`src/rtl/stack_seq.sv`:
```
// stack_seq: three-phase command sequencer driving a head-register stack with depth tracking and sticky error flags
module stack_seq #(
  parameter int DEPTH = 16
) (
  input  logic        clk,
  input  logic        resetq,
  input  logic        cmd_valid,
  output logic        cmd_ready,
  input  logic [1:0]  cmd_op,
  input  logic [15:0] cmd_data,
  output logic        rsp_valid,
  input  logic        rsp_ready,
  output logic [15:0] rsp_data,
  output logic        rsp_err,
  output logic        stk_we,
  output logic [1:0]  stk_delta,
  output logic [15:0] stk_wd,
  input  logic [15:0] stk_rd,
  output logic [4:0]  depth,
  output logic        ovf,
  output logic        unf,
  input  logic        err_clr
);
  localparam logic [4:0] CAP = 5'(DEPTH + 1);
  typedef enum logic [1:0] {IDLE, EXEC, RESP} state_e;
  state_e      state_q;
  logic [4:0]  depth_q, depth_d;
  logic        ovf_q, unf_q, ovf_p_q, unf_p_q;
  logic        rsp_valid_q, rsp_err_q, we_q, we_d;
  logic [15:0] rsp_data_q, wd_q, wd_d;
  logic [1:0]  delta_q, delta_d;
  logic        ovf_hit, unf_hit, ok;
  // classify the offered command against current occupancy and precompute its stack strobe
  always_comb begin
    ovf_hit = cmd_op[0] == cmd_op[1] && depth_q == CAP;
    unf_hit = cmd_op != 2'b00 && depth_q == 5'd0;
    ok      = !ovf_hit && !unf_hit;
    we_d    = ok && cmd_op != 2'b01;
    delta_d = !ok ? 2'b00 : cmd_op == 2'b01 ? 2'b11 : cmd_op == 2'b10 ? 2'b00 : 2'b01;
    wd_d    = !we_d ? 16'h0 : cmd_op == 2'b11 ? stk_rd : cmd_data;
    depth_d = delta_q == 2'b01 ? depth_q + 5'd1 : delta_q == 2'b11 ? depth_q - 5'd1 : depth_q;
  end
  // IDLE accepts, EXEC strobes the stack and samples the old top, RESP holds until consumed
  always_ff @(posedge clk) begin
    if (!resetq) begin
      state_q     <= IDLE;
      depth_q     <= 5'd0;
      ovf_q       <= 1'b0;
      unf_q       <= 1'b0;
      ovf_p_q     <= 1'b0;
      unf_p_q     <= 1'b0;
      rsp_valid_q <= 1'b0;
      rsp_err_q   <= 1'b0;
      rsp_data_q  <= 16'h0;
      we_q        <= 1'b0;
      delta_q     <= 2'b00;
      wd_q        <= 16'h0;
    end else begin
      ovf_q <= (state_q == EXEC && ovf_p_q) || (ovf_q && !err_clr);
      unf_q <= (state_q == EXEC && unf_p_q) || (unf_q && !err_clr);
      case (state_q)
        IDLE: if (cmd_valid) begin
          state_q <= EXEC;
          we_q    <= we_d;
          delta_q <= delta_d;
          wd_q    <= wd_d;
          ovf_p_q <= ovf_hit;
          unf_p_q <= unf_hit;
        end
        EXEC: begin
          state_q     <= RESP;
          we_q        <= 1'b0;
          delta_q     <= 2'b00;
          wd_q        <= 16'h0;
          depth_q     <= depth_d;
          rsp_valid_q <= 1'b1;
          rsp_data_q  <= stk_rd;
          rsp_err_q   <= ovf_p_q || unf_p_q;
        end
        RESP: if (rsp_ready) begin
          state_q     <= IDLE;
          rsp_valid_q <= 1'b0;
        end
        default: state_q <= IDLE;
      endcase
    end
  end
  assign cmd_ready = state_q == IDLE;
  assign rsp_valid = rsp_valid_q;
  assign rsp_data  = rsp_data_q;
  assign rsp_err   = rsp_err_q;
  assign stk_we    = we_q && resetq;
  assign stk_delta = resetq ? delta_q : 2'b00;
  assign stk_wd    = wd_q;
  assign depth     = depth_q;
  assign ovf       = ovf_q;
  assign unf       = unf_q;
endmodule

```
`config.mk`:
```
export PLATFORM = asap7
export DESIGN_NAME = stack_seq
export DESIGN_NICKNAME = d
export VERILOG_FILES = /design/src/rtl/stack_seq.sv
export SDC_FILE = /design/constraint.sdc
export NUM_CORES = 1
export LEC_CHECK = 0
export ABC_AREA = 1
export BUFFER_PORTS_ARGS = -buffer_cell BUFx2_ASAP7_75t_R
export CAP_MARGIN = 30
export CORE_MARGIN = 2.5
export CORE_UTILIZATION = 45
export CORNER = TC
export CTS_CLUSTER_SIZE = 14
export DETAILED_ROUTE_END_ITERATION = 8
export GPL_TIMING_DRIVEN = 0
export PLACE_DENSITY_LB_ADDON = 0.3
export REMOVE_ABC_BUFFERS = 1
export SLEW_MARGIN = 5
export SYNTH_ARGS = -nofsm -noshare
export SYNTH_HDL_FRONTEND = slang
export SYNTH_SLANG_ARGS = --single-unit
```
`constraint.sdc`:
```
# times in ps, capacitances in fF
create_clock -name clk -period 458 [get_ports clk]
set_input_delay 68.7 -clock clk [delete_from_list [all_inputs] [get_ports clk]]
set_output_delay 68.7 -clock clk [all_outputs]
set_load 5 [all_outputs]
```
`asap7_excerpts/config.mk`:
```
# From asap7/config.mk (excerpt)
# A value set with ?= is a default, which the design's own settings replace.
export DONT_USE_CELLS          = *x1p*_ASAP7* *xp*_ASAP7*
export DONT_USE_CELLS          += SDF* ICG*
export MIN_ROUTING_LAYER       ?= M2
export MIN_CLK_ROUTING_LAYER   ?= M4
export MAX_ROUTING_LAYER       ?= M7
```
`asap7_excerpts/tech.lef`:
```
# From asap7/lef/asap7_tech_1x_201209.lef (excerpt)
LAYER M1
  TYPE ROUTING ;
  DIRECTION VERTICAL ;
  PITCH 0.036 ;
  WIDTH 0.018 ;
END M1
LAYER M2
  TYPE ROUTING ;
  DIRECTION HORIZONTAL ;
  WIDTH 0.018 ;
  PITCH 0.045 0.036 ;
END M2
LAYER M3
  TYPE ROUTING ;
  DIRECTION VERTICAL ;
  PITCH 0.036 ;
  WIDTH 0.018 ;
END M3
LAYER M4
  TYPE ROUTING ;
  DIRECTION HORIZONTAL ;
  PITCH 0.048 ;
  WIDTH 0.024 ;
END M4
LAYER M5
  TYPE ROUTING ;
  DIRECTION VERTICAL ;
  PITCH 0.048 ;
  WIDTH 0.024 ;
END M5
LAYER M6
  TYPE ROUTING ;
  DIRECTION HORIZONTAL ;
  PITCH 0.064 ;
  WIDTH 0.032 ;
END M6
LAYER M7
  TYPE ROUTING ;
  DIRECTION VERTICAL ;
  PITCH 0.064 ;
  WIDTH 0.032 ;
  TYPE ROUTING ;
  DIRECTION VERTICAL ;
END M7
# From asap7/lef/asap7sc7p5t_28_R_1x_220121a.lef (excerpt)
SITE asap7sc7p5t
  CLASS CORE ;
  SIZE 0.054 BY 0.270 ;
END asap7sc7p5t
```
`asap7_excerpts/setRC.tcl`:
```
# From asap7/setRC.tcl (excerpt)
# Resistance in kohm and capacitance in fF, per um of wire. Final timing uses extracted values instead.
set_layer_rc -layer M2 -resistance 4.62311E-02 -capacitance 1.84542E-01
set_layer_rc -layer M3 -resistance 3.63251E-02 -capacitance 1.53955E-01
set_layer_rc -layer M4 -resistance 2.03083E-02 -capacitance 1.89434E-01
set_layer_rc -layer M5 -resistance 1.93005E-02 -capacitance 1.71593E-01
set_layer_rc -layer M6 -resistance 1.18619E-02 -capacitance 1.76146E-01
set_layer_rc -layer M7 -resistance 1.25311E-02 -capacitance 1.47030E-01
set_wire_rc -signal -resistance 3.23151E-02 -capacitance 1.73323E-01
set_wire_rc -clock -resistance 5.13971E-02 -capacitance 1.44549E-01
```
`asap7_excerpts/cells.lib`:
```
/* Excerpt of the cell library that the flow read, with its values unchanged. It holds, for a
   selection of cell families, the type with the most total area after synthesis. Some cells of the
   worst setup path after layout are included. Delay tables are given for some arcs of that path,
   cut to the rows and columns near its slews and loads. Where several tables fit an arc's edges,
   the slowest sets its delay; tables that set no delay on this path are left out. The other tables
   are samples, cut to their first index points. Units and nominal conditions, the same in each
   file, are given once. Other cells, attributes and tables are omitted. */
/* asap7/lib/NLDM/asap7sc7p5t_AO_RVT_TT_nldm_211120.lib.gz */
library (asap7sc7p5t_AO_RVT_TT_nldm_211120) {
  delay_model : table_lookup;
  capacitive_load_unit (1,ff);
  leakage_power_unit : "1pW";
  time_unit : "1ps";
  voltage_unit : "1V";
  nom_temperature : 25;
  nom_voltage : 0.7;
  operating_conditions (PVT_0P7V_25C) {
    process : 1;
    temperature : 25;
    voltage : 0.7;
  }
  lu_table_template (delay_template_7x7_x1) {
    variable_1 : input_net_transition;
    variable_2 : total_output_net_capacitance;
  }
  cell (AO21x1_ASAP7_75t_R) {
    area : 0.08748;
    pin (Y) {
      direction : output;
      function : "(A1 * A2) + (B)";
      timing () {
        related_pin : "B";
        timing_sense : positive_unate;
        timing_type : combinational;
        when : "(!A1 * A2)";
        cell_rise (delay_template_7x7_x1) {
          index_1 ("20, 40");
          index_2 ("0.72, 1.44");
          values ( \
            "18.483, 21.5831", \
            "22.6296, 25.7789" \
          );
        }
      }
    }
    pin (A1) {
      direction : input;
      capacitance : 0.556025;
    }
    pin (A2) {
      direction : input;
      capacitance : 0.57002;
    }
    pin (B) {
      direction : input;
      capacitance : 0.570737;
    }
  }
  cell (AOI21x1_ASAP7_75t_R) {
    area : 0.11664;
    leakage_power () {
      value : 126.959;
    }
    pin (Y) {
      direction : output;
      function : "(!A1 * !B) + (!A2 * !B)";
    }
    pin (A1) {
      direction : input;
      capacitance : 1.11252;
    }
    pin (A2) {
      direction : input;
      capacitance : 0.963289;
    }
    pin (B) {
      direction : input;
      capacitance : 1.13437;
    }
  }
}
/* asap7/lib/NLDM/asap7sc7p5t_INVBUF_RVT_TT_nldm_220122.lib.gz */
library (asap7sc7p5t_INVBUF_RVT_TT_nldm_211120) {
  lu_table_template (delay_template_7x7_x1) {
    variable_1 : input_net_transition;
    variable_2 : total_output_net_capacitance;
  }
  cell (INVx1_ASAP7_75t_R) {
    area : 0.04374;
    pin (Y) {
      direction : output;
      function : "!A";
      timing () {
        related_pin : "A";
        timing_sense : negative_unate;
        timing_type : combinational;
        cell_fall (delay_template_7x7_x1) {
          index_1 ("40, 80, 160");
          index_2 ("1.44, 2.88, 5.76, 11.52, 23.04, 46.08");
          values ( \
            "17.8226, 24.5832, 35.049, 53.655, 90.7296, 165.181", \
            "23.7179, 33.1966, 47.1425, 68.0362, 105.158, 179.514", \
            "31.2389, 44.3655, 63.7283, 92.1292, 134.491, 208.906" \
          );
        }
      }
    }
    pin (A) {
      direction : input;
      capacitance : 0.619928;
    }
  }
}
/* asap7/lib/NLDM/asap7sc7p5t_OA_RVT_TT_nldm_211120.lib.gz */
library (asap7sc7p5t_OA_RVT_TT_nldm_211120) {
  cell (OA21x2_ASAP7_75t_R) {
    area : 0.10206;
    leakage_power () {
      value : 177.822;
    }
    pin (Y) {
      direction : output;
      function : "(A1 * B) + (A2 * B)";
    }
    pin (A1) {
      direction : input;
      capacitance : 0.554684;
    }
    pin (A2) {
      direction : input;
      capacitance : 0.584891;
    }
    pin (B) {
      direction : input;
      capacitance : 0.572654;
    }
  }
}
/* asap7/lib/NLDM/asap7sc7p5t_SEQ_RVT_TT_nldm_220123.lib */
library (asap7sc7p5t_SEQ_RVT_TT_nldm_220123) {
  lu_table_template (delay_template_7x7) {
    variable_1 : input_net_transition;
    variable_2 : total_output_net_capacitance;
  }
  power_lut_template (passive_power_template_7x1) {
    variable_1 : input_transition_time;
  }
  cell (DFFHQNx1_ASAP7_75t_R) {
    area : 0.2916;
    leakage_power () {
      value : 229.737;
    }
    pin (QN) {
      direction : output;
      function : "IQN";
      timing () {
        related_pin : "CLK";
        timing_sense : non_unate;
        timing_type : rising_edge;
        cell_rise (delay_template_7x7) {
          index_1 ("40, 80, 160");
          index_2 ("1.44, 2.88, 5.76");
          values ( \
            "62.1524, 70.0953, 83.3979", \
            "69.5804, 77.5282, 90.8352", \
            "79.7006, 87.6505, 100.964" \
          );
        }
      }
    }
    pin (CLK) {
      direction : input;
      capacitance : 0.474736;
      internal_power () {
        when : "(!D * !QN)";
        fall_power (passive_power_template_7x1) {
          index_1 ("5, 10, 20");
          values ( \
            "0.573837, 0.570405, 0.564506" \
          );
        }
      }
    }
    pin (D) {
      direction : input;
      capacitance : 0.558822;
    }
    ff (IQN,IQNN) {
      clocked_on : "CLK";
      next_state : "!D";
    }
  }
}
/* asap7/lib/NLDM/asap7sc7p5t_SIMPLE_RVT_TT_nldm_211120.lib.gz */
library (asap7sc7p5t_SIMPLE_RVT_TT_nldm_211120) {
  lu_table_template (delay_template_7x7_x1) {
    variable_1 : input_net_transition;
    variable_2 : total_output_net_capacitance;
  }
  cell (NOR2x1_ASAP7_75t_R) {
    area : 0.08748;
    pin (Y) {
      direction : output;
      function : "(!A * !B)";
      timing () {
        related_pin : "B";
        timing_sense : negative_unate;
        timing_type : combinational;
        cell_rise (delay_template_7x7_x1) {
          index_1 ("20, 40, 80, 160");
          index_2 ("0.72, 1.44, 2.88, 5.76, 11.52, 23.04");
          values ( \
            "12.2779, 15.8252, 21.623, 32.8967, 55.2697, 99.886", \
            "15.6756, 20.4139, 27.8606, 39.4473, 61.8779, 106.531", \
            "19.9003, 26.358, 36.3008, 51.8688, 75.5422, 120.47", \
            "25.2662, 33.8815, 47.4124, 68.0857, 99.8104, 147.629" \
          );
        }
      }
    }
    pin (A) {
      direction : input;
      capacitance : 1.00136;
    }
    pin (B) {
      direction : input;
      capacitance : 1.01718;
    }
  }
}
```
Yosys cells after proc, flatten, opt, wreduce, memory -nomap -nowiden

Cells that the tools add are included.

Bits of input ports: 39
Register bits: 48
Word-level logic and storage cells: 71

Reductions and logical operators: 26
Muxes and demuxes: 19
Add/sub/neg operators: 2
Equality and inequality tests: 12

Operators by type and width:

| operator                                                                 | count |
|---|---|
| 16-bit two-way mux                                                       | 3 |
| 16-bit case mux with 2 select lines                                      | 1 |
| 2-bit two-way mux                                                        | 6 |
| 5-bit two-way mux                                                        | 2 |
| 2-bit AND reduction                                                      | 5 |
| 1-bit logical AND                                                        | 9 |
| 2-bit == test (second input constant)                                    | 4 |
| 2-bit nonzero test                                                       | 4 |
| 2-bit by 1-bit == test with 1-bit output (second input constant)         | 3 |
| 2-bit case mux with 3 select lines                                       | 1 |
| 5-bit by 1-bit adder with 5-bit output (second input constant)           | 1 |
| 5-bit == test (second input constant)                                    | 1 |
| 5-bit logical NOT                                                        | 1 |
| 5-bit by 1-bit subtractor with 5-bit output (second input constant)      | 1 |
| 2-bit inequality test (second input constant)                            | 2 |
| 1-bit case mux with 2 select lines                                       | 2 |
| 2-bit case mux with 2 select lines                                       | 1 |
| 1-bit logical NOT                                                        | 3 |
| 1-bit logical OR                                                         | 3 |
| 1-bit two-way mux                                                        | 3 |
| 2-bit logical NOT                                                        | 1 |
| 2-bit by 1-bit inequality test with 1-bit output (second input constant) | 1 |
| 1-bit == test                                                            | 1 |

Longest topological paths before layout

Word-level depth: 8
Mapped depth: 9
Mapped depth without buffers: 8

Worst setup path before layout

No wires, ideal clock.

Kind: register to register
Start: reg depth_q[1] (netlist: depth[1])
End: reg wd_q[10] (netlist: stk_wd[10])
Required time: 451.7 ps
Setup time: 6.3 ps
Period minus slack after synthesis: 248.1 ps
Arrival time: 241.7 ps
Cell stages (with the launch flop): 8
Path slack: 209.9 ps
Path through: DFFHQNx1 > INVx1 > OR3x1 > NOR2x2 > NOR2x2 > NAND2x2 > BUFx12f > OAI21x1

Cells in the longest elaborated chain, start to end: 8

RTL lines:

| what                                                      | line   | source |
|---|---|---|
| start, declared                                           | 27     | `logic [4:0] depth_q, depth_d;` |
| start signal, assigned                                    | 75     | `depth_q <= depth_d;` |
| 5-bit == test / 5-bit logical NOT (equally long branches) | 35, 36 |  |
| 1-bit logical AND (on tied branches)                      | 35, 36 |  |
| 1-bit logical NOT                                         | 37     | `ok = !ovf_hit && !unf_hit;` |
| 1-bit logical AND *                                       | 37     |  |
| 1-bit logical AND *                                       | 38     | `we_d = ok && cmd_op != 2'b01;` |
| 16-bit two-way mux *                                      | 40     | `wd_d = !we_d ? 16'h0 : cmd_op == 2'b11 ? stk_rd : cmd_data;` |
| 16-bit two-way mux *                                      | 62     | `IDLE: if (cmd_valid) begin` |
| 16-bit case mux with 2 select lines *                     | 61     | `case (state_q)` |
| end signal, assigned                                      | 66     | `wd_q <= wd_d;` |
| end, declared                                             | 30     | `logic [15:0] rsp_data_q, wd_q, wd_d;` |

Every way passes the cells marked *; elsewhere a longest branch is shown, timed or not. The select of a mux whose other input is x is not followed.
A chain may end at the register's enable or synchronous reset.

Worst setup path after layout

Start: reg state_q[1]
End: reg rsp_err_q (netlist: rsp_err)

Cells in the longest elaborated chain, start to end: 1

RTL lines:

| what                                     | line | source |
|---|---|---|
| start, declared                          | 26   | `state_e state_q;` |
| start signal, assigned                   | 46   | `state_q <= IDLE;` |
| start signal, assigned                   | 63   | `state_q <= EXEC;` |
| start signal, assigned                   | 71   | `state_q <= RESP;` |
| 2-bit by 1-bit == test with 1-bit output | 61   |  |
| end signal, assigned                     | 78   | `rsp_err_q <= ovf_p_q \|\| unf_p_q;` |
| end, declared                            | 29   | `logic rsp_valid_q, rsp_err_q, we_q, we_d;` |

No other way between the ends.

The excerpt's cells in the synthesized netlist

Cells by type:

| cell type        | count | area of all instances (um^2) |
|---|---|---|
| DFFHQNx1         | 48    | 13.997 |
| OA21x2           | 41    | 4.184 |
| AOI21x1          | 22    | 2.566 |
| INVx1            | 56    | 2.449 |
| NOR2x1           | 16    | 1.400 |
| AO21x1           | 6     | 0.525 |
| other types (19) | 106   | 11.168 |
| all cells        | 295   | 36.290 |

Worst setup path after layout, arc by arc

Loads are pin plus wire capacitance. Wire resistance can move a delay away from a plain table lookup.

Kind: register to register
Launch clock arrival: 55.3 ps

Arc by arc:

| cell type | timing arc | transitions | wire delay to the input (ps) | input transition (ps) | fanout | load capacitance (fF) | cell delay (ps) |
|---|---|---|---|---|---|---|---|
| DFFHQNx1  | CLK->QN    | rise->rise  | 0.0                          | 41.0                  | 5      | 4.72                  | 78.6 |
| INVx1     | A->Y       | rise->fall  | 0.3                          | 54.4                  | 2      | 1.67                  | 21.2 |
| NOR2x1    | B->Y       | fall->rise  | 0.1                          | 24.1                  | 20     | 13.82                 | 64.1 |
| INVx1     | A->Y       | rise->fall  | 1.3                          | 129.9                 | 19     | 14.74                 | 92.8 |
| NOR2x1    | B->Y       | fall->rise  | 0.4                          | 127.5                 | 2      | 1.21                  | 28.3 |
| AO21x1    | B->Y       | rise->rise  | 0.1                          | 36.6                  | 1      | 0.67                  | 21.7 |
| OA21x2    | A1->Y      | rise->rise  | 0.1                          | 13.6                  | 1      | 0.67                  | 21.8 |

Arrival time: 386.1 ps
Required time: 506.8 ps
Path slack: 120.8 ps

==> out/qor.yml <==
status: "complete, no violations"
layout-area-overhead-vs-synth_pct: 19.2
synthArstFlopShare_pct: 0
final.setup.tns_ps: 0
rrSetupSlack_ps: 121
slew_viol_final: 0
hold_depth: 3
ys_seq_area_share_pct: 38.6
viasPerCell: 6.17
cts_resized: 0
worst_slack_ps: 121
clk-insertion-delay-late_ps: 56
power.density_mw_per_mm2: 5840
grt_pass1_wl_um: 1330
netlist_instances: 295
ys_top_cells_by_area: "DFFHQNx1 (39%), OA21x2 (12%), AOI21x1 (7.1%), INVx1 (6.7%), OAI21x1 (6.4%)"
die_y_um: 14.0
drive_above_1_share_pct: 40.4
final_nets: 409
die_x_um: 14.0
portBuffers: 83
worstPathRequired_ps: 507
cp_max_fo: 20
tightest_slew_ps: 174
timing.rr.start: "state_q[1]"
antenna-diode-count: 0
crit_arrival_ps: 386
cts_hold_buf: 0
yosysTopAreaCell: "DFFHQNx1"
final_common_cell: "BUFx2"
critPathKind: "reg -> reg"
fin_crit_sh_pct: 73.6
grt_pass1_vias: 2553
r2r_cells: 6
hold_start: "cmd_data[14]"
dieArea_um2: 195
syn_area_um2: 36.3
pre_cts_ws_ps: 118
syn_avg_cell_area_um2: 0.123
cts-root-buf: "BUFx2"
p_leak_nw: 40.6
synth_top_area_share_pct: 38.6
grt_use_total_pct: 5.37
hold_path.class: "in -> reg"
gp_congestion: 0.564
hpwl_um: 691
peakVddDrop_v: 0.00151
drtIter0Drc: 86
setup_viol: 0
post-route-min-period_ps: 337
cts_setup_buffers: 0
max-cap-violations: 0
fin_worst_skew_ps: 5.64
drc: 0
worstReg2RegEnd: "rsp_err"
fmax_mhz: 2970
hold_violations: 0
wl_um: 861
ys.flop_type: "DFFHQNx1"
grt_setup_unrepaired: "no"
synth.distinct_cells: 25
cts_tree: "done"
cts_buffer_depth: 2
final_cell_mix: "BUFx2 (89), INVx1 (56), DFFHQNx1 (48)"
clock-sinks: 48
grt_max_degree: 27
gr-total-overflow: 0
max-slew-margin-rel_pct: 45.6
fillers: 446
yosys_warnings: 1
clk_pin_slew_ps: 42
critical_path.startpoint: "state_q[1]"
cts_buffers: 5
cp-start-kind: "flip-flop"
routedWlPerCell_um: 1.99
crit_path_end_kind: "flip-flop"
first_pass_iters: 3
vias: 2672
initial_core_util_pct: 47.1
pin_count: 84
ys_seq_elements: 48
ant_nets: 0
num_rows: 32
cts_max_level: 2
core-area_um2: 77.0
worst_hold_path.endpoint: "stk_wd[14]"
[layer usage]
metal | track usage (%) | routed length [µm] | share of wire (%) | vias to the layer above
M1 | - | - | - | 1094
M2 | 10.7 | 304 | 35 | 1375
M3 | 8.50 | 336 | 39 | 143
M4 | 3.38 | 112 | 13 | 60
M5 | 4.27 | 107 | 12 | 0
M6 | 0 | 0 | 0 | 0
M7 | 0 | 0 | 0 | -
[critical path, cell delays in order, from the launching register on]
cell and delay, ps:
DFFHQNx1 79, INVx1 21, NOR2x1 64, INVx1 93, NOR2x1 28, AO21x1 22, OA21x2 22
[synth_stat cells, types with 5 or more instances]
master / count
AND3x1: 19
AO21x1: 6
AOI21x1: 22
BUFx2: 8
BUFx3: 5
DFFHQNx1: 48
INVx1: 56
NAND2x1: 9
NAND2x2: 5
NOR2x1: 16
OA21x2: 41
OAI21x1: 20
OR3x1: 20
[per-stage QoR]
| stage | area, µm² | total power, mW | std cells | utilization, % | hold slack, ps |
|---|---|---|---|---|---|
| 6_report | 43.2 | 0.253 | 433 | 56.2 | 27.2 |
| 5_1_grt | 43.2 | 0.261 | 433 | 56.2 | 24.1 |
| 4_1_cts | 43.2 | 0.255 | 433 | 56.2 | 25.9 |
| 3_5_place_dp | 42.6 | 0.198 | 426 | 55.3 | 64.0 |
| 3_3_place_gp | 42.6 | 0.198 | 426 | 55.3 | 63.9 |
| 2_1_floorplan | 34.7 | 0.179 | 279 | - | 62.6 |
[worst max-delay path by stage]
stage               to  depth (start not counted)
2_1_floorplan  rsp_err                          6
3_3_place_gp   rsp_err                          6
3_5_place_dp   rsp_err                          6
4_1_cts        rsp_err                          6
5_1_grt        rsp_err                          6
6_report       rsp_err                          6
[logic make-up (layout without fill, tap and decap cells)]
kind of cell | Yosys count | after routing | synth area share (%)
adders and majority gates | 1 | 1 | 0.562
DFF | 48 | 48 | 38.6
buffers and inverters | 73 | 147 | 11.4
xor gates and xnor gates | 3 | 3 | 1.33
and+or+nand+nor | 78 | 78 | 20.7
AOI/OAI and AO/OA | 92 | 92 | 27.4
[registers in the layout, indices dropped and copies added, names as in the netlist, 2 cells and up]
register  flops
delta_q       2
depth         5
rsp_data     16
state_q       2
stk_wd       16
[layout make-up]
class | count | area (µm²) | area share, %
repair buffers | 83 | 6.05 | 14.0
well taps | 64 | 1.87 | 4.32
multi-input cells | 174 | 18.2 | 42.0
inverters | 57 | 2.54 | 5.87
flip-flops and latches | 48 | 14.0 | 32.4
clock buffers | 7 | 0.642 | 1.48
[where the power goes]
group	switching, mW	internal, mW
clock network	0.0382	0.0225
registers	0.00297	0.131
logic	0.0346	0.0232
total	0.0757	0.177
(Power assumes the default switching activity.)
